This design was run with a modified .lib file in place of the original IHP SG13G2 PDK's. Gate delays, capacitances and power were changed (see the excerpt below), so these are not the results of the original IHP SG13G2. The PDK's .lef, .gds and wire RC files are unchanged.

### src/rtl/rifl_err_inj_pkg.sv
// rifl_err_inj_pkg: shared state and mode encodings for the error-injection controller.
package rifl_err_inj_pkg;
  typedef enum logic [1:0] {IDLE, INJECT, GAP} state_e;
  typedef enum logic [1:0] {CONT, BURST, SINGLE, RSVD} mode_e;
endpackage

### src/rtl/rifl_popcount.sv
// rifl_popcount: combinational population count of a DWIDTH-bit vector.
module rifl_popcount #(
  parameter int DWIDTH = 64,
  parameter int OW = $clog2(DWIDTH + 1)
) (
  input  logic [DWIDTH-1:0] in_i,
  output logic [OW-1:0]     cnt_o
);
  always_comb begin
    cnt_o = '0;
    for (int i = 0; i < DWIDTH; i++) cnt_o = cnt_o + OW'(in_i[i]);
  end
endmodule

### src/rtl/rifl_err_inj_ctrl.sv
// rifl_err_inj_ctrl: campaign FSM and registered XOR datapath for link error injection.
// Define RIFL_ERR_INJ_BITCNT_EN to add the bit_err_cnt popcount statistic.
module rifl_err_inj_ctrl
  import rifl_err_inj_pkg::*;
#(
  parameter int DWIDTH = 64,
  parameter int CNT_W = 32
) (
  input  logic              clk,
  input  logic              rst,
  input  logic [1:0]        cfg_mode,
  input  logic [63:0]       cfg_threshold,
  input  logic [15:0]       cfg_burst_len,
  input  logic [15:0]       cfg_gap_len,
  input  logic              start,
  input  logic              stop,
  input  logic              cnt_clr,
  output logic              busy,
  output logic [63:0]       threshold,
  input  logic [DWIDTH-1:0] err_vec,
  input  logic [DWIDTH-1:0] s_tdata,
  input  logic              s_tvalid,
  output logic              s_tready,
  output logic [DWIDTH-1:0] m_tdata,
  output logic              m_tvalid,
  input  logic              m_tready,
`ifdef RIFL_ERR_INJ_BITCNT_EN
  output logic [CNT_W-1:0]  beat_err_cnt,
  output logic [CNT_W-1:0]  bit_err_cnt
`else
  output logic [CNT_W-1:0]  beat_err_cnt
`endif
);
  state_e state_q, state_d;
  mode_e mode_q, mode_d;
  logic [63:0] thr_q, thr_d, threshold_q;
  logic [15:0] blen_q, blen_d, glen_q, glen_d, win_q, win_d, win_inc, blen_eff;
  logic [DWIDTH-1:0] mask, m_tdata_q;
  logic m_tvalid_q, acc;
  logic [CNT_W-1:0] beat_cnt_q;
  assign s_tready = !m_tvalid_q | m_tready;
  assign acc = s_tvalid & s_tready;
  assign mask = state_q == INJECT ? err_vec : '0;
  assign busy = state_q != IDLE;
  assign blen_eff = blen_q == 16'd0 ? 16'd1 : blen_q;
  assign win_inc = win_q + 16'd1;
  assign threshold = threshold_q;
  assign m_tdata = m_tdata_q;
  assign m_tvalid = m_tvalid_q;
  assign beat_err_cnt = beat_cnt_q;
  always_comb begin
    state_d = state_q;
    mode_d = mode_q;
    thr_d = thr_q;
    blen_d = blen_q;
    glen_d = glen_q;
    win_d = win_q;
    if (stop) begin
      state_d = IDLE;
      win_d = '0;
    end else begin
      case (state_q)
        IDLE: if (start && mode_e'(cfg_mode) != RSVD) begin
          state_d = INJECT;
          mode_d = mode_e'(cfg_mode);
          thr_d = cfg_threshold;
          blen_d = cfg_burst_len;
          glen_d = cfg_gap_len;
          win_d = '0;
        end
        // CONT never ends a window, so its counter stays parked at zero
        INJECT: if (acc && mode_q != CONT) begin
          win_d = win_inc == blen_eff ? '0 : win_inc;
          if (win_inc == blen_eff)
            state_d = mode_q == SINGLE ? IDLE : (glen_q == 16'd0 ? INJECT : GAP);
        end
        GAP: if (acc) begin
          win_d = win_inc == glen_q ? '0 : win_inc;
          state_d = win_inc == glen_q ? INJECT : GAP;
        end
        default: state_d = IDLE;
      endcase
    end
  end
  always_ff @(posedge clk) begin
    if (rst) begin
      state_q <= IDLE;
      mode_q <= CONT;
      thr_q <= '0;
      blen_q <= '0;
      glen_q <= '0;
      win_q <= '0;
      threshold_q <= '0;
      m_tdata_q <= '0;
      m_tvalid_q <= 1'b0;
      beat_cnt_q <= '0;
    end else begin
      state_q <= state_d;
      mode_q <= mode_d;
      thr_q <= thr_d;
      blen_q <= blen_d;
      glen_q <= glen_d;
      win_q <= win_d;
      threshold_q <= state_d != IDLE ? thr_d : '0;
      if (acc) m_tdata_q <= s_tdata ^ mask;
      m_tvalid_q <= acc | (m_tvalid_q & !m_tready);
      if (cnt_clr) beat_cnt_q <= '0;
      else if (acc && |mask && !(&beat_cnt_q)) beat_cnt_q <= beat_cnt_q + CNT_W'(1);
    end
  end
`ifdef RIFL_ERR_INJ_BITCNT_EN
  localparam int PW = $clog2(DWIDTH + 1);
  logic [PW-1:0] pc;
  logic [CNT_W:0] bit_sum;
  logic [CNT_W-1:0] bit_cnt_q;
  rifl_popcount #(.DWIDTH(DWIDTH)) u_popcount (.in_i(mask), .cnt_o(pc));
  assign bit_sum = {1'b0, bit_cnt_q} + (CNT_W + 1)'(pc);
  assign bit_err_cnt = bit_cnt_q;
  always_ff @(posedge clk) begin
    if (rst || cnt_clr) bit_cnt_q <= '0;
    else if (acc) bit_cnt_q <= bit_sum[CNT_W] ? '1 : bit_sum[CNT_W-1:0];
  end
`endif
endmodule

### config.mk
export PLATFORM = ihp-sg13g2
export DESIGN_NAME = rifl_err_inj_ctrl
export DESIGN_NICKNAME = d
export VERILOG_FILES = /design/src/rtl/rifl_err_inj_pkg.sv /design/src/rtl/rifl_popcount.sv /design/src/rtl/rifl_err_inj_ctrl.sv
export SDC_FILE = /design/constraint.sdc
export NUM_CORES = 1
export LEC_CHECK = 0
export BUFFER_PORTS_ARGS = -buffer_cell sg13g2_buf_2
export CAP_MARGIN = 40
export CORE_MARGIN = 20
export CORE_UTILIZATION = 45
export CTS_CLUSTER_SIZE = 4
export DETAILED_ROUTE_END_ITERATION = 12
export LIB_FILES = /design/modified/sg13g2_stdcell_typ_1p20V_25C.lib
export PLACE_DENSITY = 0.7
export SYNTH_ARGS = -nofsm -noshare
export SYNTH_HDL_FRONTEND = slang
export SYNTH_SLANG_ARGS = --single-unit
### constraint.sdc
create_clock -name clk -period 1.8 [get_ports clk]
set_input_delay 0.18 -clock clk [delete_from_list [all_inputs] [get_ports clk]]
set_output_delay 0.18 -clock clk [all_outputs]
set_load 0.01 [all_outputs]
### ihp-sg13g2_excerpts/config.mk
# Excerpt of ihp-sg13g2/config.mk
# The design's config.mk overrides what is set with ?=.
export DONT_USE_CELLS += \
sg13g2_lgcp_1 \
sg13g2_sighold \
sg13g2_slgcp_1 \
sg13g2_dfrbp_2
export MIN_ROUTING_LAYER    ?= Metal2
export MAX_ROUTING_LAYER    ?= Metal5
### ihp-sg13g2_excerpts/tech.lef
# Excerpt of ihp-sg13g2/lef/sg13g2_tech.lef
LAYER Metal2
  TYPE ROUTING ;
  DIRECTION VERTICAL ;
  PITCH 0.48 ;
  WIDTH 0.20 ;
END Metal2
LAYER Metal3
  TYPE ROUTING ;
  DIRECTION HORIZONTAL ;
  PITCH 0.42 ;
  WIDTH 0.20 ;
END Metal3
LAYER Metal4
  TYPE ROUTING ;
  DIRECTION VERTICAL ;
  PITCH 0.48 ;
  WIDTH 0.20 ;
END Metal4
LAYER Metal5
  TYPE ROUTING ;
  DIRECTION HORIZONTAL ;
  PITCH 0.42 ;
  WIDTH 0.20 ;
END Metal5
# Excerpt of ihp-sg13g2/lef/sg13g2_stdcell.lef
SITE CoreSite
  CLASS CORE ;
  SIZE 0.48 BY 3.78 ;
END CoreSite
### ihp-sg13g2_excerpts/setRC.tcl
# Excerpt of ihp-sg13g2/setRC.tcl
# Resistance in kohm and capacitance in pF, per um of wire. Final timing uses extracted values instead.
set_layer_rc -layer Metal2 -resistance 2.53519E-03 -capacitance 1.69121E-04
set_layer_rc -layer Metal3 -resistance 1.54329E-03 -capacitance 1.82832E-04
set_layer_rc -layer Metal4 -resistance 6.31424E-04 -capacitance 1.66454E-04
set_layer_rc -layer Metal5 -resistance 6.84051E-04 -capacitance 8.57431E-05
set_wire_rc -signal -resistance 2.07259E-03 -capacitance 1.73072E-04
set_wire_rc -clock -resistance 2.48603E-03 -capacitance 1.44812E-04
### ihp-sg13g2_excerpts/modified/cells.lib
/* modified .lib: these are not the original PDK's values */
/* An excerpt, not the whole library; the values are the modified ones that the flow read. Cells:
   for some kinds of gate, the type with the most total area after synthesis (run 1). Some cells of
   the worst setup path after layout (run 1) are included. Delay tables are given for some arcs of
   that path, cut to the rows and columns near its slews and loads. Further tables are examples,
   with their first few index points only. Everything else is left out. */
/* /design/modified/sg13g2_stdcell_typ_1p20V_25C.lib (modified) */
library (sg13g2_stdcell_typ_1p20V_25C) {
  delay_model : table_lookup;
  capacitive_load_unit (1,pf);
  leakage_power_unit : "1pW";
  time_unit : "1ns";
  voltage_unit : "1V";
  nom_voltage : 1.2;
  power_lut_template (POWER_7x7ds1) {
    variable_1 : input_transition_time;
    variable_2 : total_output_net_capacitance;
  }
  lu_table_template (TIMING_DELAY_7x7ds1) {
    variable_1 : input_net_transition;
    variable_2 : total_output_net_capacitance;
  }
  power_lut_template (passive_POWER_7x1ds1) {
    variable_1 : input_transition_time;
  }
  cell (sg13g2_a21oi_1) {
    area : 9.072;
    cell_leakage_power : 89.2921;
    pin (Y) {
      direction : "output";
      function : "!((A1*A2)+B1)";
      max_capacitance : 0.3;
      timing () {
        related_pin : "A1";
        timing_sense : negative_unate;
        timing_type : combinational;
        cell_rise (TIMING_DELAY_7x7ds1) {
          index_1 ("0.0186, 0.0966");
          index_2 ("0.001, 0.0234");
          values ( \
            "0.0272079, 0.103648", \
            "0.0421357, 0.122474" \
          );
        }
      }
    }
    pin (A1) {
      direction : "input";
      capacitance : 0.00397837;
    }
    pin (A2) {
      direction : "input";
      capacitance : 0.00402533;
    }
    pin (B1) {
      direction : "input";
      capacitance : 0.00379934;
    }
  }
  cell (sg13g2_and4_1) {
    area : 14.5152;
    cell_leakage_power : 94.1836;
    pin (X) {
      direction : "output";
      function : "(A*B*C*D)";
      max_capacitance : 0.3;
      timing () {
        related_pin : "A";
        timing_sense : positive_unate;
        timing_type : combinational;
        cell_rise (TIMING_DELAY_7x7ds1) {
          index_1 ("0.0186, 0.0966");
          index_2 ("0.001, 0.0234, 0.039");
          values ( \
            "0.0796481, 0.137655, 0.169553", \
            "0.100702, 0.159189, 0.19103" \
          );
        }
      }
    }
    pin (A) {
      direction : "input";
      capacitance : 0.00253565;
    }
    pin (B) {
      direction : "input";
      capacitance : 0.0026705;
    }
    pin (C) {
      direction : "input";
      capacitance : 0.00266557;
    }
    pin (D) {
      direction : "input";
      capacitance : 0.00267409;
    }
  }
  cell (sg13g2_buf_1) {
    area : 7.2576;
    cell_leakage_power : 73.9124;
    pin (X) {
      direction : "output";
      function : "A";
      max_capacitance : 0.3;
    }
    pin (A) {
      direction : "input";
      capacitance : 0.00221812;
    }
  }
  cell (sg13g2_buf_2) {
    area : 9.072;
    pin (X) {
      direction : "output";
      function : "A";
      max_capacitance : 0.6;
      timing () {
        related_pin : "A";
        timing_sense : positive_unate;
        timing_type : combinational;
        cell_fall (TIMING_DELAY_7x7ds1) {
          index_1 ("0.0966, 0.174, 0.3294");
          index_2 ("0.0468, 0.078");
          values ( \
            "0.144134, 0.175835", \
            "0.167316, 0.199155", \
            "0.201885, 0.233672" \
          );
        }
      }
    }
    pin (A) {
      direction : "input";
      capacitance : 0.00256687;
    }
  }
  cell (sg13g2_dfrbpq_1) {
    area : 48.9888;
    cell_leakage_power : 347.151;
    pin (Q) {
      direction : "output";
      function : "IQ";
      max_capacitance : 0.3;
      timing () {
        related_pin : "CLK";
        timing_sense : non_unate;
        timing_type : rising_edge;
        cell_rise (TIMING_DELAY_7x7ds1) {
          index_1 ("0.0186, 0.0966, 0.174");
          index_2 ("0.039, 0.0648, 0.108");
          values ( \
            "0.177464, 0.225617, 0.30571", \
            "0.2031, 0.251013, 0.331159", \
            "0.22021, 0.268115, 0.348237" \
          );
        }
      }
    }
    pin (CLK) {
      direction : "input";
      capacitance : 0.0034898;
      internal_power () {
        rise_power (passive_POWER_7x1ds1) {
          index_1 ("0.0186, 0.0966");
          values ( \
            "0.0128143, 0.0123662" \
          );
        }
      }
    }
    pin (D) {
      direction : "input";
      capacitance : 0.00178872;
    }
    pin (RESET_B) {
      direction : "input";
      capacitance : 0.00640919;
    }
    ff (IQ,IQN) {
      clear : "RESET_B'";
      clocked_on : "CLK";
      next_state : "D";
    }
  }
  cell (sg13g2_inv_1) {
    area : 5.4432;
    cell_leakage_power : 47.2524;
    pin (Y) {
      direction : "output";
      function : "!(A)";
      max_capacitance : 0.3;
      timing () {
        related_pin : "A";
        timing_sense : negative_unate;
        timing_type : combinational;
        cell_rise (TIMING_DELAY_7x7ds1) {
          index_1 ("0.0186, 0.0966");
          index_2 ("0.001, 0.0234");
          values ( \
            "0.0213873, 0.0882928", \
            "0.0414267, 0.132474" \
          );
        }
      }
    }
    pin (A) {
      direction : "input";
      capacitance : 0.00312552;
    }
  }
  cell (sg13g2_mux2_1) {
    area : 18.144;
    cell_leakage_power : 145.34;
    pin (X) {
      direction : "output";
      function : "(!S*A0)+(S*A1)";
      max_capacitance : 0.3;
      timing () {
        related_pin : "A0";
        timing_sense : positive_unate;
        timing_type : combinational;
        cell_rise (TIMING_DELAY_7x7ds1) {
          index_1 ("0.0186, 0.0966, 0.174");
          index_2 ("0.001, 0.0234, 0.039");
          values ( \
            "0.043547, 0.0824729, 0.10694", \
            "0.0631221, 0.102231, 0.126752", \
            "0.0764428, 0.116044, 0.140644" \
          );
        }
      }
      internal_power () {
        related_pin : "S";
        rise_power (POWER_7x7ds1) {
          index_1 ("0.0186, 0.0966");
          index_2 ("0.001, 0.0234, 0.039");
          values ( \
            "0.00744295, 0.00775504, 0.00777759", \
            "0.00736805, 0.00766432, 0.00771221" \
          );
        }
      }
    }
    pin (A0) {
      direction : "input";
      capacitance : 0.00300299;
    }
    pin (A1) {
      direction : "input";
      capacitance : 0.00311538;
    }
    pin (S) {
      direction : "input";
      capacitance : 0.00545433;
    }
  }
  cell (sg13g2_nand2_1) {
    area : 7.2576;
    cell_leakage_power : 48.7474;
    pin (Y) {
      direction : "output";
      function : "!(A*B)";
      max_capacitance : 0.3;
    }
    pin (A) {
      direction : "input";
      capacitance : 0.00346312;
    }
    pin (B) {
      direction : "input";
      capacitance : 0.00357374;
    }
  }
  cell (sg13g2_nand3_1) {
    area : 9.072;
    pin (Y) {
      direction : "output";
      function : "!(A*B*C)";
      max_capacitance : 0.3;
      timing () {
        related_pin : "B";
        timing_sense : negative_unate;
        timing_type : combinational;
        cell_rise (TIMING_DELAY_7x7ds1) {
          index_1 ("0.0186, 0.0966, 0.174, 0.3294");
          index_2 ("0.001, 0.0234, 0.039");
          values ( \
            "0.0289465, 0.0912334, 0.133694", \
            "0.0559061, 0.133695, 0.177302", \
            "0.0706877, 0.167977, 0.216154", \
            "0.0900654, 0.221799, 0.281705" \
          );
        }
      }
    }
    pin (A) {
      direction : "input";
      capacitance : 0.00345572;
    }
    pin (B) {
      direction : "input";
      capacitance : 0.00361139;
    }
    pin (C) {
      direction : "input";
      capacitance : 0.003575;
    }
  }
  cell (sg13g2_nand4_1) {
    area : 10.8864;
    pin (Y) {
      direction : "output";
      function : "!(A*B*C*D)";
      max_capacitance : 0.3;
      timing () {
        related_pin : "B";
        timing_sense : negative_unate;
        timing_type : combinational;
        cell_fall (TIMING_DELAY_7x7ds1) {
          index_1 ("0.0186, 0.0966, 0.174");
          index_2 ("0.001, 0.0234, 0.039");
          values ( \
            "0.0697987, 0.244214, 0.364101", \
            "0.0951624, 0.2756, 0.396076", \
            "0.113225, 0.305363, 0.426724" \
          );
        }
      }
    }
    pin (A) {
      direction : "input";
      capacitance : 0.00344524;
    }
    pin (B) {
      direction : "input";
      capacitance : 0.00361241;
    }
    pin (C) {
      direction : "input";
      capacitance : 0.00363488;
    }
    pin (D) {
      direction : "input";
      capacitance : 0.00359921;
    }
  }
  cell (sg13g2_nor2_1) {
    area : 7.2576;
    cell_leakage_power : 42.291;
    pin (Y) {
      direction : "output";
      function : "!(A+B)";
      max_capacitance : 0.3;
      internal_power () {
        related_pin : "B";
        rise_power (POWER_7x7ds1) {
          index_1 ("0.0186, 0.0966, 0.174");
          index_2 ("0.001, 0.0234");
          values ( \
            "0.00264085, 0.00313479", \
            "0.00254223, 0.00283533", \
            "0.0027244, 0.00280918" \
          );
        }
      }
    }
    pin (A) {
      direction : "input";
      capacitance : 0.00431777;
    }
    pin (B) {
      direction : "input";
      capacitance : 0.00414507;
    }
  }
  cell (sg13g2_nor2b_1) {
    area : 9.072;
    pin (Y) {
      direction : "output";
      function : "!(A+!B_N)";
      max_capacitance : 0.3;
      timing () {
        related_pin : "A";
        timing_sense : negative_unate;
        timing_type : combinational;
        cell_fall (TIMING_DELAY_7x7ds1) {
          index_1 ("0.0186, 0.0966");
          index_2 ("0.001, 0.0234");
          values ( \
            "0.0126816, 0.0427532", \
            "0.0249859, 0.069477" \
          );
        }
      }
    }
    pin (A) {
      direction : "input";
      capacitance : 0.00415134;
    }
    pin (B_N) {
      direction : "input";
      capacitance : 0.00321762;
    }
  }
  cell (sg13g2_nor4_1) {
    area : 10.8864;
    pin (Y) {
      direction : "output";
      function : "!(A+B+C+D)";
      max_capacitance : 0.3;
      timing () {
        related_pin : "A";
        timing_sense : negative_unate;
        timing_type : combinational;
        cell_rise (TIMING_DELAY_7x7ds1) {
          index_1 ("0.0186, 0.0966");
          index_2 ("0.001, 0.0234");
          values ( \
            "0.0672046, 0.221909", \
            "0.0818734, 0.23703" \
          );
        }
      }
    }
    pin (A) {
      direction : "input";
      capacitance : 0.00424118;
    }
    pin (B) {
      direction : "input";
      capacitance : 0.00426426;
    }
    pin (C) {
      direction : "input";
      capacitance : 0.00422071;
    }
    pin (D) {
      direction : "input";
      capacitance : 0.00402228;
    }
  }
  cell (sg13g2_o21ai_1) {
    area : 9.072;
    cell_leakage_power : 68.3856;
    pin (Y) {
      direction : "output";
      function : "!((A1+A2)*B1)";
      max_capacitance : 0.3;
      timing () {
        related_pin : "A1";
        timing_sense : negative_unate;
        timing_type : combinational;
        cell_rise (TIMING_DELAY_7x7ds1) {
          index_1 ("0.0186, 0.0966, 0.174");
          index_2 ("0.001, 0.0234, 0.039");
          values ( \
            "0.0534732, 0.178902, 0.264787", \
            "0.0762786, 0.204826, 0.290938", \
            "0.0911072, 0.227012, 0.313439" \
          );
        }
      }
    }
    pin (A1) {
      direction : "input";
      capacitance : 0.00343898;
    }
    pin (A2) {
      direction : "input";
      capacitance : 0.00340741;
    }
    pin (B1) {
      direction : "input";
      capacitance : 0.00327382;
    }
  }
  cell (sg13g2_or2_1) {
    area : 9.072;
    cell_leakage_power : 62.0433;
    pin (X) {
      direction : "output";
      function : "(A+B)";
      max_capacitance : 0.3;
    }
    pin (A) {
      direction : "input";
      capacitance : 0.00274031;
    }
    pin (B) {
      direction : "input";
      capacitance : 0.0025498;
    }
  }
  cell (sg13g2_or3_1) {
    area : 12.7008;
    pin (X) {
      direction : "output";
      function : "(A+B+C)";
      max_capacitance : 0.3;
      timing () {
        related_pin : "C";
        timing_sense : positive_unate;
        timing_type : combinational;
        cell_rise (TIMING_DELAY_7x7ds1) {
          index_1 ("0.0186, 0.0966, 0.174, 0.3294");
          index_2 ("0.001, 0.0234");
          values ( \
            "0.0366596, 0.0796393", \
            "0.0602207, 0.103784", \
            "0.075023, 0.119356", \
            "0.0958627, 0.142473" \
          );
        }
      }
    }
    pin (A) {
      direction : "input";
      capacitance : 0.0028796;
    }
    pin (B) {
      direction : "input";
      capacitance : 0.00280567;
    }
    pin (C) {
      direction : "input";
      capacitance : 0.00266742;
    }
  }
  cell (sg13g2_tiehi) {
    area : 7.2576;
    cell_leakage_power : 30.775;
    pin (L_HI) {
      direction : "output";
      function : "1";
    }
  }
  cell (sg13g2_xor2_1) {
    area : 14.5152;
    cell_leakage_power : 86.864;
    pin (X) {
      direction : "output";
      function : "(A^B)";
      max_capacitance : 0.3;
      timing () {
        related_pin : "A";
        timing_sense : non_unate;
        timing_type : combinational;
        cell_rise (TIMING_DELAY_7x7ds1) {
          index_1 ("0.0186, 0.0966");
          index_2 ("0.001, 0.0234");
          values ( \
            "0.0616625, 0.2002", \
            "0.0917066, 0.234955" \
          );
        }
      }
    }
    pin (A) {
      direction : "input";
      capacitance : 0.00614744;
    }
    pin (B) {
      direction : "input";
      capacitance : 0.0054951;
    }
  }
}
# results with the modified .lib
Yosys cells after proc, flatten, opt, wreduce, memory -nomap -nowiden. Cells that the tools add are included.

Flip-flop bits (word level): 277. Latch bits: 0. Bits in writable memories: 0. Bits in read-only memories: 0. Output and inout port bits: 163. Word-level logic and storage cells: 69. Memories: 0.

Add/subtract/negate cells: 2. $mul: 0. Div/mod/pow operators: 0. $lt $le $gt $ge: 0. Equality and inequality tests: 9. Shift-type cells: 0. Muxes and demuxes: 20. Bitwise gates (word level): 7. Reductions and logical operators: 21.

Operators with widths (count): 64-bit 2-to-1 mux (4); 16-bit 2-to-1 mux (6); 64-bit OR reduction (1); 64-bit XOR (1); 16-bit case mux with 3 select lines (1); 32-bit by 1-bit adder with 32-bit output, second input constant (1); 16-bit == test (2); 16-bit logical NOT (2); 32-bit AND reduction (1); 16-bit by 1-bit adder with 16-bit output, second input constant (1); 2-bit 2-to-1 mux (8); 2-bit != test, second input constant (3); 2-bit case mux with 3 select lines (1); 2-bit nonzero test (3); 2-bit OR reduction (3); 2-bit == test, second input constant (2); 1-bit logical AND (4); 4-bit AND reduction (1); 1-bit logical NOT (3); 3-bit AND reduction (1); 3-bit nonzero test (1); 1-bit AND (2); 2-bit by 1-bit == test with 1-bit output, second input constant (1); 2-bit logical NOT (1); 3 further kinds (5).

Logic depth before layout (Yosys ltp). Gate-level depths: netlist (run 1).

Depth after elaboration: 10. Mapped depth: 13. Gate-level depth less buffers: 8.

Worst setup path before layout (run 1). OpenSTA, ideal clock, no wires.

Path kind: register to register. Start point: register win_q[3]. End point: register threshold_q[0], in the netlist threshold[0]. Library setup time: 0.077 ns. Arrival: 1.263 ns. Required time: 1.723 ns. Path slack: 0.460 ns. Cell stages (with the launch flop): 13. Path buffers: 4. Period minus slack after synthesis: 1.340 ns. Path through: dfrbpq_1 > buf_8 > nand4_1 > buf_4 > or4_1 > xnor2_1 > nand4_1 > nor4_2 > nand4_1 > nand3_1 > buf_8 > buf_16 > nor2b_1.

Longest elaborated chain between the ends: 9. Elaborated cells between the ends (all ways): 12.

RTL lines: start: declaration (RTL line rifl_err_inj_ctrl.sv:37) `logic [15:0] blen_q, blen_d, glen_q, glen_d, win_q, win_d, win_inc, blen_eff;`; start signal: assignment (RTL line rifl_err_inj_ctrl.sv:103) `win_q <= win_d;`; 16-bit by 1-bit adder with 16-bit output * (RTL line rifl_err_inj_ctrl.sv:46) `assign win_inc = win_q + 16'd1;`; 16-bit == test (on tied branches) (RTL line rifl_err_inj_ctrl.sv:79, rifl_err_inj_ctrl.sv:74); 2-bit 2-to-1 mux (on tied branches) (RTL line rifl_err_inj_ctrl.sv:79, rifl_err_inj_ctrl.sv:74); 2-bit 2-to-1 mux (on tied branches) (RTL line rifl_err_inj_ctrl.sv:77, rifl_err_inj_ctrl.sv:72); 2-bit case mux with 3 select lines * (RTL line rifl_err_inj_ctrl.sv:62) `case (state_q)`; 2-bit 2-to-1 mux * (RTL line rifl_err_inj_ctrl.sv:58) `if (stop) begin`; 2-bit nonzero test * (RTL line rifl_err_inj_ctrl.sv:104) `threshold_q <= state_d != IDLE ? thr_d : '0;`; 1-bit inverter (no source line) *; 2-bit OR reduction (no source line) *; end signal: assignment (RTL line rifl_err_inj_ctrl.sv:104); end: declaration (RTL line rifl_err_inj_ctrl.sv:36) `logic [63:0] thr_q, thr_d, threshold_q;`.

Every way passes the cells marked *; elsewhere a longest branch is shown, timed or not. A chain may end at the register's enable or synchronous reset.

Worst setup path in the final report (run 1).
Start point: register win_q[2]. End point: register threshold_q[62], in the netlist threshold[62].

The elaborated chain is that of the path after synthesis.

Use of the excerpt's cells after synthesis (run 1).
Instances and area: dfrbpq_1 (count 277, area of all instances 13569.9 µm²); mux2_1 (count 77, area of all instances 1397.1 µm²); nor2_1 (count 191, area of all instances 1386.2 µm²); nor2b_1 (count 144, area of all instances 1306.4 µm²); xor2_1 (count 86, area of all instances 1248.3 µm²); nand2_1 (count 167, area of all instances 1212.0 µm²); a21oi_1 (count 117, area of all instances 1061.4 µm²); buf_1 (count 87, area of all instances 631.4 µm²); nor4_1 (count 35, area of all instances 381.0 µm²); o21ai_1 (count 34, area of all instances 308.4 µm²); nand4_1 (count 26, area of all instances 283.0 µm²); nand3_1 (count 27, area of all instances 244.9 µm²); and4_1 (count 13, area of all instances 188.7 µm²); buf_2 (count 13, area of all instances 117.9 µm²); inv_1 (count 13, area of all instances 70.8 µm²); or2_1 (count 7, area of all instances 63.5 µm²); or3_1 (count 1, area of all instances 12.7 µm²); tiehi (count 1, area of all instances 7.3 µm²); types not in the excerpt (16) (count 156, area of all instances 2233.3 µm²); all cells (count 1472, area of all instances 25724.4 µm²).

Cell delays on the worst setup path of the routed design (run 1). With extracted wires. A load is pins plus wire; the timer also models wire resistance, so a delay can differ from the table's value at that load.

Path kind: register to register. Launch clock arrival: 0.3383 ns.

Arc by arc: dfrbpq_1 (arc CLK -> Q, edges rise -> rise, wire delay to the input 0.0000 ns, input slew 0.0201 ns, output load 0.0444 pF, cell delay 0.1876 ns, arrival at the output 0.5259 ns); nand4_1 (arc A -> Y, edges rise -> fall, wire delay to the input 0.0003 ns, input slew 0.1236 ns, output load 0.0098 pF, cell delay 0.1617 ns, arrival at the output 0.6879 ns); buf_2 (arc A -> X, edges fall -> fall, wire delay to the input 0.0001 ns, input slew 0.1459 ns, output load 0.0509 pF, cell delay 0.1626 ns, arrival at the output 0.8506 ns); nor4_1 (arc A -> Y, edges fall -> rise, wire delay to the input 0.0010 ns, input slew 0.0795 ns, output load 0.0102 pF, cell delay 0.1425 ns, arrival at the output 0.9941 ns); or3_1 (arc C -> X, edges rise -> rise, wire delay to the input 0.0001 ns, input slew 0.1413 ns, output load 0.0044 pF, cell delay 0.0754 ns, arrival at the output 1.0696 ns); nand4_1 (arc B -> Y, edges rise -> fall, wire delay to the input 0.0000 ns, input slew 0.0213 ns, output load 0.0110 pF, cell delay 0.1489 ns, arrival at the output 1.2185 ns); nor4_2 (arc D -> Y, edges fall -> rise, wire delay to the input 0.0002 ns, input slew 0.1491 ns, output load 0.0201 pF, cell delay 0.1262 ns, arrival at the output 1.3449 ns); nand4_1 (arc A -> Y, edges rise -> fall, wire delay to the input 0.0002 ns, input slew 0.1326 ns, output load 0.0041 pF, cell delay 0.1166 ns, arrival at the output 1.4617 ns); nand3_1 (arc B -> Y, edges fall -> rise, wire delay to the input 0.0000 ns, input slew 0.0978 ns, output load 0.0245 pF, cell delay 0.1368 ns, arrival at the output 1.5986 ns); buf_8 (arc A -> X, edges rise -> rise, wire delay to the input 0.0009 ns, input slew 0.1221 ns, output load 0.0536 pF, cell delay 0.1098 ns, arrival at the output 1.7092 ns); buf_2 (arc A -> X, edges rise -> rise, wire delay to the input 0.0007 ns, input slew 0.0382 ns, output load 0.0497 pF, cell delay 0.1257 ns, arrival at the output 1.8356 ns); buf_8 (arc A -> X, edges rise -> rise, wire delay to the input 0.0007 ns, input slew 0.0972 ns, output load 0.0408 pF, cell delay 0.0984 ns, arrival at the output 1.9347 ns); nor2b_1 (arc A -> Y, edges rise -> fall, wire delay to the input 0.0004 ns, input slew 0.0321 ns, output load 0.0060 pF, cell delay 0.0221 ns, arrival at the output 1.9572 ns).

Arrival: 1.9573 ns. Required time: 2.0691 ns. Path slack: 0.1118 ns.

# results with the modified .lib
==> impl_metrics.ini, run 1 <==
[synthesis]
syn_area_um2 = 25720
yosysSeqAreaShare_pct = 52.75
synthTopCellsByArea = dfrbpq_1 (53%), mux2_1 (5.4%), nor2_1 (5.4%)
synth-seq-cells = 277
synth.area.mux_share_pct = 5.431
synth_compound_area_share_pct = 6.848
synth-simple-area-share_pct = 22.68
yosys.area.top_type = dfrbpq_1
synth_top_area_share_pct = 52.75
synth_xor_area_share_pct = 6.433
ys_warn_count = 1
synth.distinct_cells = 34
syn_inst = 1472
synth.avg_cell_area_um2 = 17.48
synth_comb_area_leader = simple AND/OR/NAND/NOR gates

[worst_setup_path]
crit_top_cell = nand4_1
worstPathMaxFanout = 8
r2r_end = threshold[62]
cp.required_ns = 2.07
critical_path_buf_inv_count = 4
arrival_ns = 1.96
cp_slowest_cell = dfrbpq_1
path_delay_family = simple AND/OR/NAND/NOR gates
crit_type = reg2reg
cp.depth = 12
r2r_slack_ns = 0.11
timing.rr.start = win_q[2]
slowest_delay_ns = 0.19
cp-start-kind = flip-flop
cp_cell_sequence = nand4_1 > buf_2 > nor4_1 > or3_1 > nand4_1 > nor4_2 > nand4_1 > nand3_1 > buf_8 > buf_2 > buf_8 > nor2b_1
ff2ff_path_depth = 12
worstSetupEndpointType = flip-flop

[power]
ir_drop_mv = 37.92
clkPwrFrac_pct = 50.4
p_sw_mw = 3.664
fin_total_pwr_mw = 23.20
p_sw_share_pct = 15.79
p_int_mw = 19.54
comb_power_share_pct = 6.2
power_density_nw_per_um2 = 626.0
power_frac_seq_pct = 43.4
total_leakage_power_nw = 848.1

[grt]
grt_pass1_vias = 13150
grt_max_degree = 17
grt_overflow_total = 0
antenna_found_initial = 0
grt_pass1_wl_um = 97150
track_usage_pct = 10.84

[floorplan]
die_w_um = 279.1
ioPinCount = 396
start_util_pct = 46.01
dieArea_um2 = 77890
rows = 62
coreArea_um2 = 55910
taps = 0
fp.dieH_um = 279.1

[clocking]
path_clk_slew_ns = 0.02
cts.sinks = 277
cts-htree-levels = 4
cts_root_buf = buf_8
cts_tree = done
clock_latency_ns = 0.35
numCtsBuffers = 87
cts_buffer_depth = 3

[sta]
setup_slack_ns = 0.1118
final-hold-violation-count = 0
tightestPinTransition_ns = 0.2756
fanout_violations = 1
max_freq_mhz = 592.3
layout_min_cycle_time_ns = 1.688
finalCritPeriodShare_pct = 93.79
clock_skew_ns = 0.01157
finalSetupViolations = 0
slew_headroom_pct = 89.01
slew_violations = 0

[place]
place_ws_ns = 0.01040
port_buffers = 395
gp_congestion = 0.5882
dp_hpwl_um = 51350
placed_area_um2 = 31030

[outcome]
violations = fanout limit
outcome = finished, violations left

[final_layout]
syn2layout_area_growth_pct = 44.08
nNetsFinal = 2583
antenna_cells = 0
mostFrequentLayoutCells = buf_2 (408), dfrbpq_1 (277), tiehi (277)
fillers = 2618
drive_above_1_share_pct = 21.99
final_common_cell = buf_2
final_cell_area_um2 = 37060

[detailed_routing]
vias = 12710
via_per_inst = 5.387
drcViolationCount = 0
drtIter0Drc = 725
routed_wl_um = 66300
drt_pass1_iterations = 7
postRouteAntennaNets = 0
post_drt_wl_per_cell_um = 28.09

[min_path]
worstHoldPathCells = 3
hold_class = in2reg
holdCritStartpoint = cfg_threshold[50]
min_to = thr_q[50]

[job]
drv_cap = 0
-- cell families after synthesis --
| group | after synthesis |
|---|---|
| flip-flops | 277 |
| AND/OR/NAND/NOR | 685 |
| multiplexers | 77 |
| buffers and inverters | 138 |
| other | 1 |
| XOR/XNOR | 114 |
| AO/OA/AOI/OAI | 180 |
-- cell type report --
| class | instances | area [um^2] | area share, % |
|---|---|---|---|
| multi-input combinational | 1056 | 10670 | 28.80 |
| tie | 277 | 2010 | 5.424 |
| clock buffer | 99 | 4416 | 11.92 |
| timing repair buffer | 638 | 6323 | 17.06 |
| sequential | 277 | 13570 | 36.61 |
| inverter | 13 | 70.76 | 0.1909 |
-- how the worst max path moves through the flow --
stage             start       endpoint  slack (ns)
2_1_floorplan  win_q[3]   threshold[0]        0.46
5_1_grt        win_q[2]  threshold[42]      -0.002
6_report       win_q[2]  threshold[62]        0.11
3_3_place_gp   win_q[2]  threshold[10]        0.07
3_5_place_dp   win_q[2]   threshold[7]        0.01
4_1_cts        win_q[2]       win_q[3]       0.002
-- cells in the mapped netlist (all sizes together) --
| cell | count |
|---|---|
| nor2b | 144 |
| a221oi | 18 |
| xnor2 | 28 |
| or2 | 7 |
| o21ai | 34 |
| nor2 | 191 |
| a22oi | 5 |
| buf | 125 |
| nor3 | 18 |
| mux2 | 77 |
| xor2 | 86 |
| tiehi | 1 |
| and4 | 13 |
| dfrbpq | 277 |
| nand4 | 26 |
| and3 | 9 |
| nand2 | 168 |
| and2 | 20 |
| a21o | 6 |
| a21oi | 117 |
| nand3b | 2 |
| nand3 | 27 |
| or4 | 2 |
| nand2b | 20 |
| or3 | 1 |
| inv | 13 |
| nor4 | 37 |
-- registers in the layout, summed over array words and instances, names as in the netlist --
signal        flops
mode_q            2
state_q           2
beat_err_cnt     32
m_tdata          64
threshold        64
glen_q           16
thr_q            64
m_tvalid          1
blen_q           16
win_q            16
-- power groups by stage --
stage	Combinational [mW]	Clock [mW]	Sequential, mW
final	1.44	11.7	10.1
after detailed placement	1.26	0	10.1
after CTS	1.40	11.7	10.1
after global placement	1.24	0	10.1
after floorplan	0.763	0	10.1
after global routing	1.55	12.1	10.1
-- metrics by stage --
stage	TNS [ns]	utilization [%]	instances	hold WS (ns)
2_1_floorplan	0	-	1748	0.1923
3_3_place_gp	0	55.50	2163	0.1875
3_5_place_dp	0	55.50	2163	0.1878
4_1_cts	0	65.96	2349	0.0004914
5_1_grt	-0.003553	66.29	2360	-0.001467
6_report	0	66.29	2360	0.02923
-- tightest hold or removal path, delay by kind of cell --
family                 cells  cell delay (ns)
buffers and inverters      1             0.06
and+or+nand+nor            1             0.04
muxes                      1             0.07
-- layer usage --
layer / vias up / wire length (um) / global-route usage [%]
Metal5: - / 32 / 0
Metal4: 6 / 2364 / 0.2712
Metal3: 352 / 29180 / 16.99
Metal2: 5745 / 34720 / 27.16
Metal1: 6611 / - / -
-- timing repair --
action	4_1_cts	5_1_grt
pin swaps	0	1
hold buffers	87	10
setup buffers	0	1
endpoints found under the hold margin	131	17
gates resized for setup	1	2
setup endpoints to repair	4	43
Power figures use the tool's default switching activity.
==> run 2: changes to the inputs <==
--- a/config.mk
+++ b/config.mk
@@ -7,12 +7,14 @@
 export LEC_CHECK = 0
 export BUFFER_PORTS_ARGS = -buffer_cell sg13g2_buf_2
 export CAP_MARGIN = 40
+export CELL_PAD_IN_SITES_DETAIL_PLACEMENT = 0
+export CELL_PAD_IN_SITES_GLOBAL_PLACEMENT = 1
 export CORE_MARGIN = 20
-export CORE_UTILIZATION = 45
+export CORE_UTILIZATION = 43
 export CTS_CLUSTER_SIZE = 4
 export DETAILED_ROUTE_END_ITERATION = 12
 export LIB_FILES = /design/modified/sg13g2_stdcell_typ_1p20V_25C.lib
-export PLACE_DENSITY = 0.7
+export PLACE_DENSITY_LB_ADDON = 0.1
 export SYNTH_ARGS = -nofsm -noshare
 export SYNTH_HDL_FRONTEND = slang
 export SYNTH_SLANG_ARGS = --single-unit
# results with the modified .lib
==> run 2 against run 1 <==
Net effect: the run still ends with fanout limit unresolved; routed wire length rose by 0.38%; non-clock buffer count rose by 2; first-iteration DRC count fell by 18%; largest cell class unchanged.
==> impl_metrics.ini, run 2 (same netlist as run 1, synthesis figures left out) <==
[sta]
finalCritPeriodShare_pct = 94.08
layout_min_cycle_time_ns = 1.693
final-hold-violation-count = 0
fanout_violations = 1
max_freq_mhz = 590.5
clock_skew_ns = 0.01061
whs_ns = 0.03774
finalSetupViolations = 0
tightestPinTransition_ns = 0.3168
slew_headroom_pct = 87.36
finalSetupTns_ns = 0
rsz0062_at_grt = false
slew_violations = 0

[final_layout]
drive_above_1_share_pct = 22.02
syn2layout_area_growth_pct = 43.84
ff_latch_area_um2 = 13570
antenna_cells = 0
mostFrequentLayoutCells = buf_2 (413), dfrbpq_1 (277), tiehi (277)
nNetsFinal = 2585
final_common_cell = buf_2
fillers = 2851
multiInputGateArea_um2 = 10650
final_cell_area_um2 = 37000

[floorplan]
start_util_pct = 44.21
coreArea_um2 = 58180
fp.dieH_um = 284.6
rows = 63
dieArea_um2 = 80990
taps = 0
die_w_um = 284.6
ioPinCount = 396

[worst_setup_path]
cp-start-kind = flip-flop
worstSetupEndpointType = flip-flop
crit_type = reg2reg
worstPathMaxFanout = 8
arrival_ns = 1.96
cp.required_ns = 2.07

[place]
dp_hpwl_um = 53390
placed_area_um2 = 31060
gp_congestion = 0.6135
port_buffers = 395

[detailed_routing]
routed_wl_um = 66550
drt_pass1_iterations = 5
drcViolationCount = 0
drtIter0Drc = 596
vias = 12360
post_drt_wl_per_cell_um = 28.18
via_per_inst = 5.233
postRouteAntennaNets = 0

[grt]
grt_pass1_wl_um = 96820
grt_overflow_total = 0
track_usage_pct = 10.55
antenna_found_initial = 0
grt_pass1_vias = 13120
grt_max_degree = 17

[power]
ir_drop_mv = 22.98
power_density_nw_per_um2 = 625.9
total_leakage_power_nw = 920.1

[job]
drv_cap = 0

[outcome]
violations = fanout limit
outcome = finished, violations left

[clocking]
cts_tree = done
cts_buffer_depth = 3
path_clk_slew_ns = 0.02
cts.sinks = 277
numCtsBuffers = 87
cts-htree-levels = 4
clock_latency_ns = 0.35
cts_root_buf = buf_8

[min_path]
hold_class = in2reg
run 2: changes by cell type in the layout (fill, tap and decap cells not counted), moves of 2 or more:
cell / delta
nor4_1: +2
dlygate4sd3_1: -4
buf_2: +5
buf_1: +2
nor4_2: -2
buf_8: -2
run 2: critical path, cell delays in order (launching register included):
cell,delay (ns)
dfrbpq_1,0.16
nand4_1,0.17
buf_1,0.11
buf_1,0.13
nor4_2,0.12
nand2_2,0.09
o21ai_1,0.04
and4_1,0.17
nand4_1,0.13
nand3_1,0.12
buf_8,0.10
buf_2,0.11
buf_1,0.15
nor2b_1,0.03
run 2: power breakdown:
part           switching (mW)  internal, mW
logic                   0.713         0.709
registers              0.0798          10.0
clock network            2.83          8.83
run 2: routing by layer:
metal   track usage (%)  routed length (um)
Metal2            25.72               35120
Metal3            17.14               29970
Metal4           0.2562                1332
Metal5                0                 125
run 2: path summary, 6_finish.rpt:
path | startpoint | to | slack [ns] | cells after the start
setup / recovery | win_q[1] | threshold[34] | 0.11 | 13
hold / removal | cfg_threshold[9] | threshold[9] | 0.04 | 3
setup reg to reg | win_q[1] | threshold[34] | 0.11 | 13
hold reg to reg | beat_err_cnt[31] | beat_err_cnt[31] | 0.19 | 2
run 2: cell type report:
cell class,instances,share of cell area [%]
Multi-Input combinational cell,1056,28.78
Timing Repair Buffer,640,16.99
Tie cell,277,5.433
Inverter,13,0.1912
Clock buffer,99,11.94
Sequential cell,277,36.67
run 2: what timing repair did:
item                       in CTS  in global routing
gates resized for setup         0                  1
hold endpoints to repair      135                 10
hold buffers                   87                  6
setup buffers                   0                  1
setup endpoints to repair       0                 54
run 2: stage by stage:
step           std cells  util, %  total power, mW  setup WS [ns]
2_1_floorplan       1748        -            10.89         0.4604
3_5_place_dp        2169    53.38            11.40        0.03955
5_1_grt             2362    63.60            23.64        0.01506
4_1_cts             2355    63.41            23.21        0.05282
3_3_place_gp        2169    53.38            11.39        0.05068
6_report            2362    63.60            23.16         0.1066
==> run 3: changes to the inputs <==
--- a/config.mk
+++ b/config.mk
@@ -13,6 +13,7 @@
 export CORE_UTILIZATION = 43
 export CTS_CLUSTER_SIZE = 4
 export DETAILED_ROUTE_END_ITERATION = 12
+export HOLD_SLACK_MARGIN = 0.02
 export LIB_FILES = /design/modified/sg13g2_stdcell_typ_1p20V_25C.lib
 export PLACE_DENSITY_LB_ADDON = 0.1
 export SYNTH_ARGS = -nofsm -noshare
==> constraint.sdc (replaced) <==
create_clock -name clk -period 1.8 [get_ports clk]
set_input_delay 0.54 -clock clk [delete_from_list [all_inputs] [get_ports clk]]
set_output_delay 0.54 -clock clk [all_outputs]
set_load 0.01 [all_outputs]
# results with the modified .lib
==> run 3 against run 2 <==
Net effect: the run still ends with fanout limit unresolved; combinational power down 8%; sequential share of layout area up 1.2 points; register-to-register slack better by 0.02 ns; clock power about the same; clock-buffer cell count unchanged; critical path depth up 1; power down 0.62%; clock skew about the same; global-route usage down 0.099 points; critical endpoint is now threshold[6]; highest routed layer unchanged.
==> impl_metrics.ini, run 3 (same netlist as run 1, synthesis figures left out) <==
[outcome]
outcome = finished, violations left
violations = fanout limit

[final_layout]
ff_latch_area_um2 = 13570
fillers = 3017
nNetsFinal = 2524
final_common_cell = buf_2
antenna_cells = 0
finalNonFillerCells = 2301
multiInputGateArea_um2 = 10650
syn2layout_area_growth_pct = 39.31
drive_above_1_share_pct = 23.51
mostFrequentLayoutCells = buf_2 (422), dfrbpq_1 (277), tiehi (277)

[grt]
grt_max_degree = 17
grt_pass1_vias = 12760
antenna_found_initial = 0
track_usage_pct = 10.45
grt_pass1_wl_um = 95770
grt_overflow_total = 0

[detailed_routing]
postRouteAntennaNets = 0
via_per_inst = 5.251
post_drt_wl_per_cell_um = 28.45
routed_wl_um = 65470
drcViolationCount = 0
wl_metal3_um = 30670
drtIter0Drc = 685
dr_wl_metal4_um = 1103
wl_metal2_um = 33590
vias = 12080
drt_pass1_iterations = 5

[place]
gp_congestion = 0.6052
dp.cells = 2200
port_buffers = 395
place_ws_ns = -0.01886
dp_hpwl_um = 53840

[worst_setup_path]
timing.rr.start = win_q[0]
cp.required_ns = 2.06
r2r_end = threshold[6]
r2r_slack_ns = 0.12
crit_type = reg2reg
arrival_ns = 1.94
cp-start-kind = flip-flop
worstPathMaxFanout = 6
worstSetupEndpointType = flip-flop
ff2ff_path_depth = 14

[power]
fin_total_pwr_mw = 23.02
power_density_nw_per_um2 = 642.2
total_leakage_power_nw = 931.7
ir_drop_mv = 10.25

[sta]
slew_violations = 0
finalCritPeriodShare_pct = 93.12
fanout_violations = 1
max_freq_mhz = 596.6
final-hold-violation-count = 0
setup_slack_ns = 0.1239
clock_skew_ns = 0.01107
tightestPinTransition_ns = 0.2898
finalSetupViolations = 0
rsz0062_at_grt = false
slew_headroom_pct = 88.44
layout_min_cycle_time_ns = 1.676

[min_path]
worstHoldPathCells = 2
hold_class = reg2reg
min_to = m_tdata[35]
holdCritStartpoint = m_tdata[35]

[clocking]
cts_resized = 0
clock_latency_ns = 0.35
cts_hold_buf = 0
cts_tree = done
cts_setup_buffers = 0
cts.sinks = 277
numCtsBuffers = 87
cts_buffer_depth = 3
path_clk_slew_ns = 0.02
cts-htree-levels = 4
cts_root_buf = buf_8

[floorplan]
die_w_um = 284.6
coreArea_um2 = 58180
rows = 63
dieArea_um2 = 80990
start_util_pct = 44.21
ioPinCount = 396
taps = 0
fp.dieH_um = 284.6

[job]
drv_cap = 0
run 3: cell count changes in the layout (fill, tap and decap cells not counted):
| cell | previous run | this run |
|---|---|---|
| buf_1 | 130 | 141 |
| buf_2 | 413 | 422 |
| buf_4 | 3 | 13 |
| buf_8 | 4 | 6 |
| dlygate4sd3_1 | 93 | 0 |
run 3: cell type report:
class                           instances  area share, %
Sequential cell                       277          37.87
Clock buffer                           99          12.32
Tie cell                              277          5.610
Timing Repair Buffer                  579          14.29
Multi-Input combinational cell       1056          29.72
Inverter                               13         0.1975
run 3: through the flow:
step           cell area [um^2]  util (%)  hold slack [ns]  setup TNS [ns]
2_1_floorplan             27730         -           0.1923               0
3_3_place_gp              31400     53.97           0.1875        -0.02614
3_5_place_dp              31400     53.97           0.1903        -0.01886
4_1_cts                   35810     61.56           0.1932               0
5_1_grt                   35840     61.59           0.2011               0
6_report                  35840     61.59           0.1926               0
run 3: critical path, cell delays in order, from the launching register on:
cell and delay, ns:
dfrbpq_1 0.14, nand4_1 0.13, buf_4 0.11, buf_2 0.10, nor4_1 0.21, buf_1 0.13
a21oi_1 0.03, nor2b_1 0.04, and4_1 0.15, nand4_1 0.12, nand3_1 0.08, buf_4 0.12
buf_1 0.09, buf_2 0.12, nor2b_1 0.03
run 3: routing by layer:
layer | part of all wire (%) | GRT usage, % | up-vias
Metal1 | - | - | 6492
Metal2 | 51 | 24.77 | 5392
Metal3 | 47 | 17.63 | 190
Metal4 | 1.7 | 0.08540 | 8
Metal5 | 0.16 | 0.04245 | -
run 3: worst max path at each step:
| stage | startpoint | end | slack (ns) | cells after the start |
|---|---|---|---|---|
| after floorplan | m_tready | beat_err_cnt[29] | 0.21 | 11 |
| after global placement | err_vec[15] | beat_err_cnt[17] | -0.03 | 12 |
| after detailed placement | err_vec[2] | beat_err_cnt[17] | -0.02 | 12 |
| after CTS | win_q[3] | threshold[5] | 0.04 | 13 |
| after global routing | win_q[11] | threshold[5] | 0.004 | 11 |
| final | win_q[0] | threshold[6] | 0.12 | 14 |
run 3: power by group:
group,internal (mW),total (mW),switching (mW)
Sequential,10.0,10.1,0.0787
Combinational,0.609,1.30,0.696
Clock,8.83,11.6,2.81
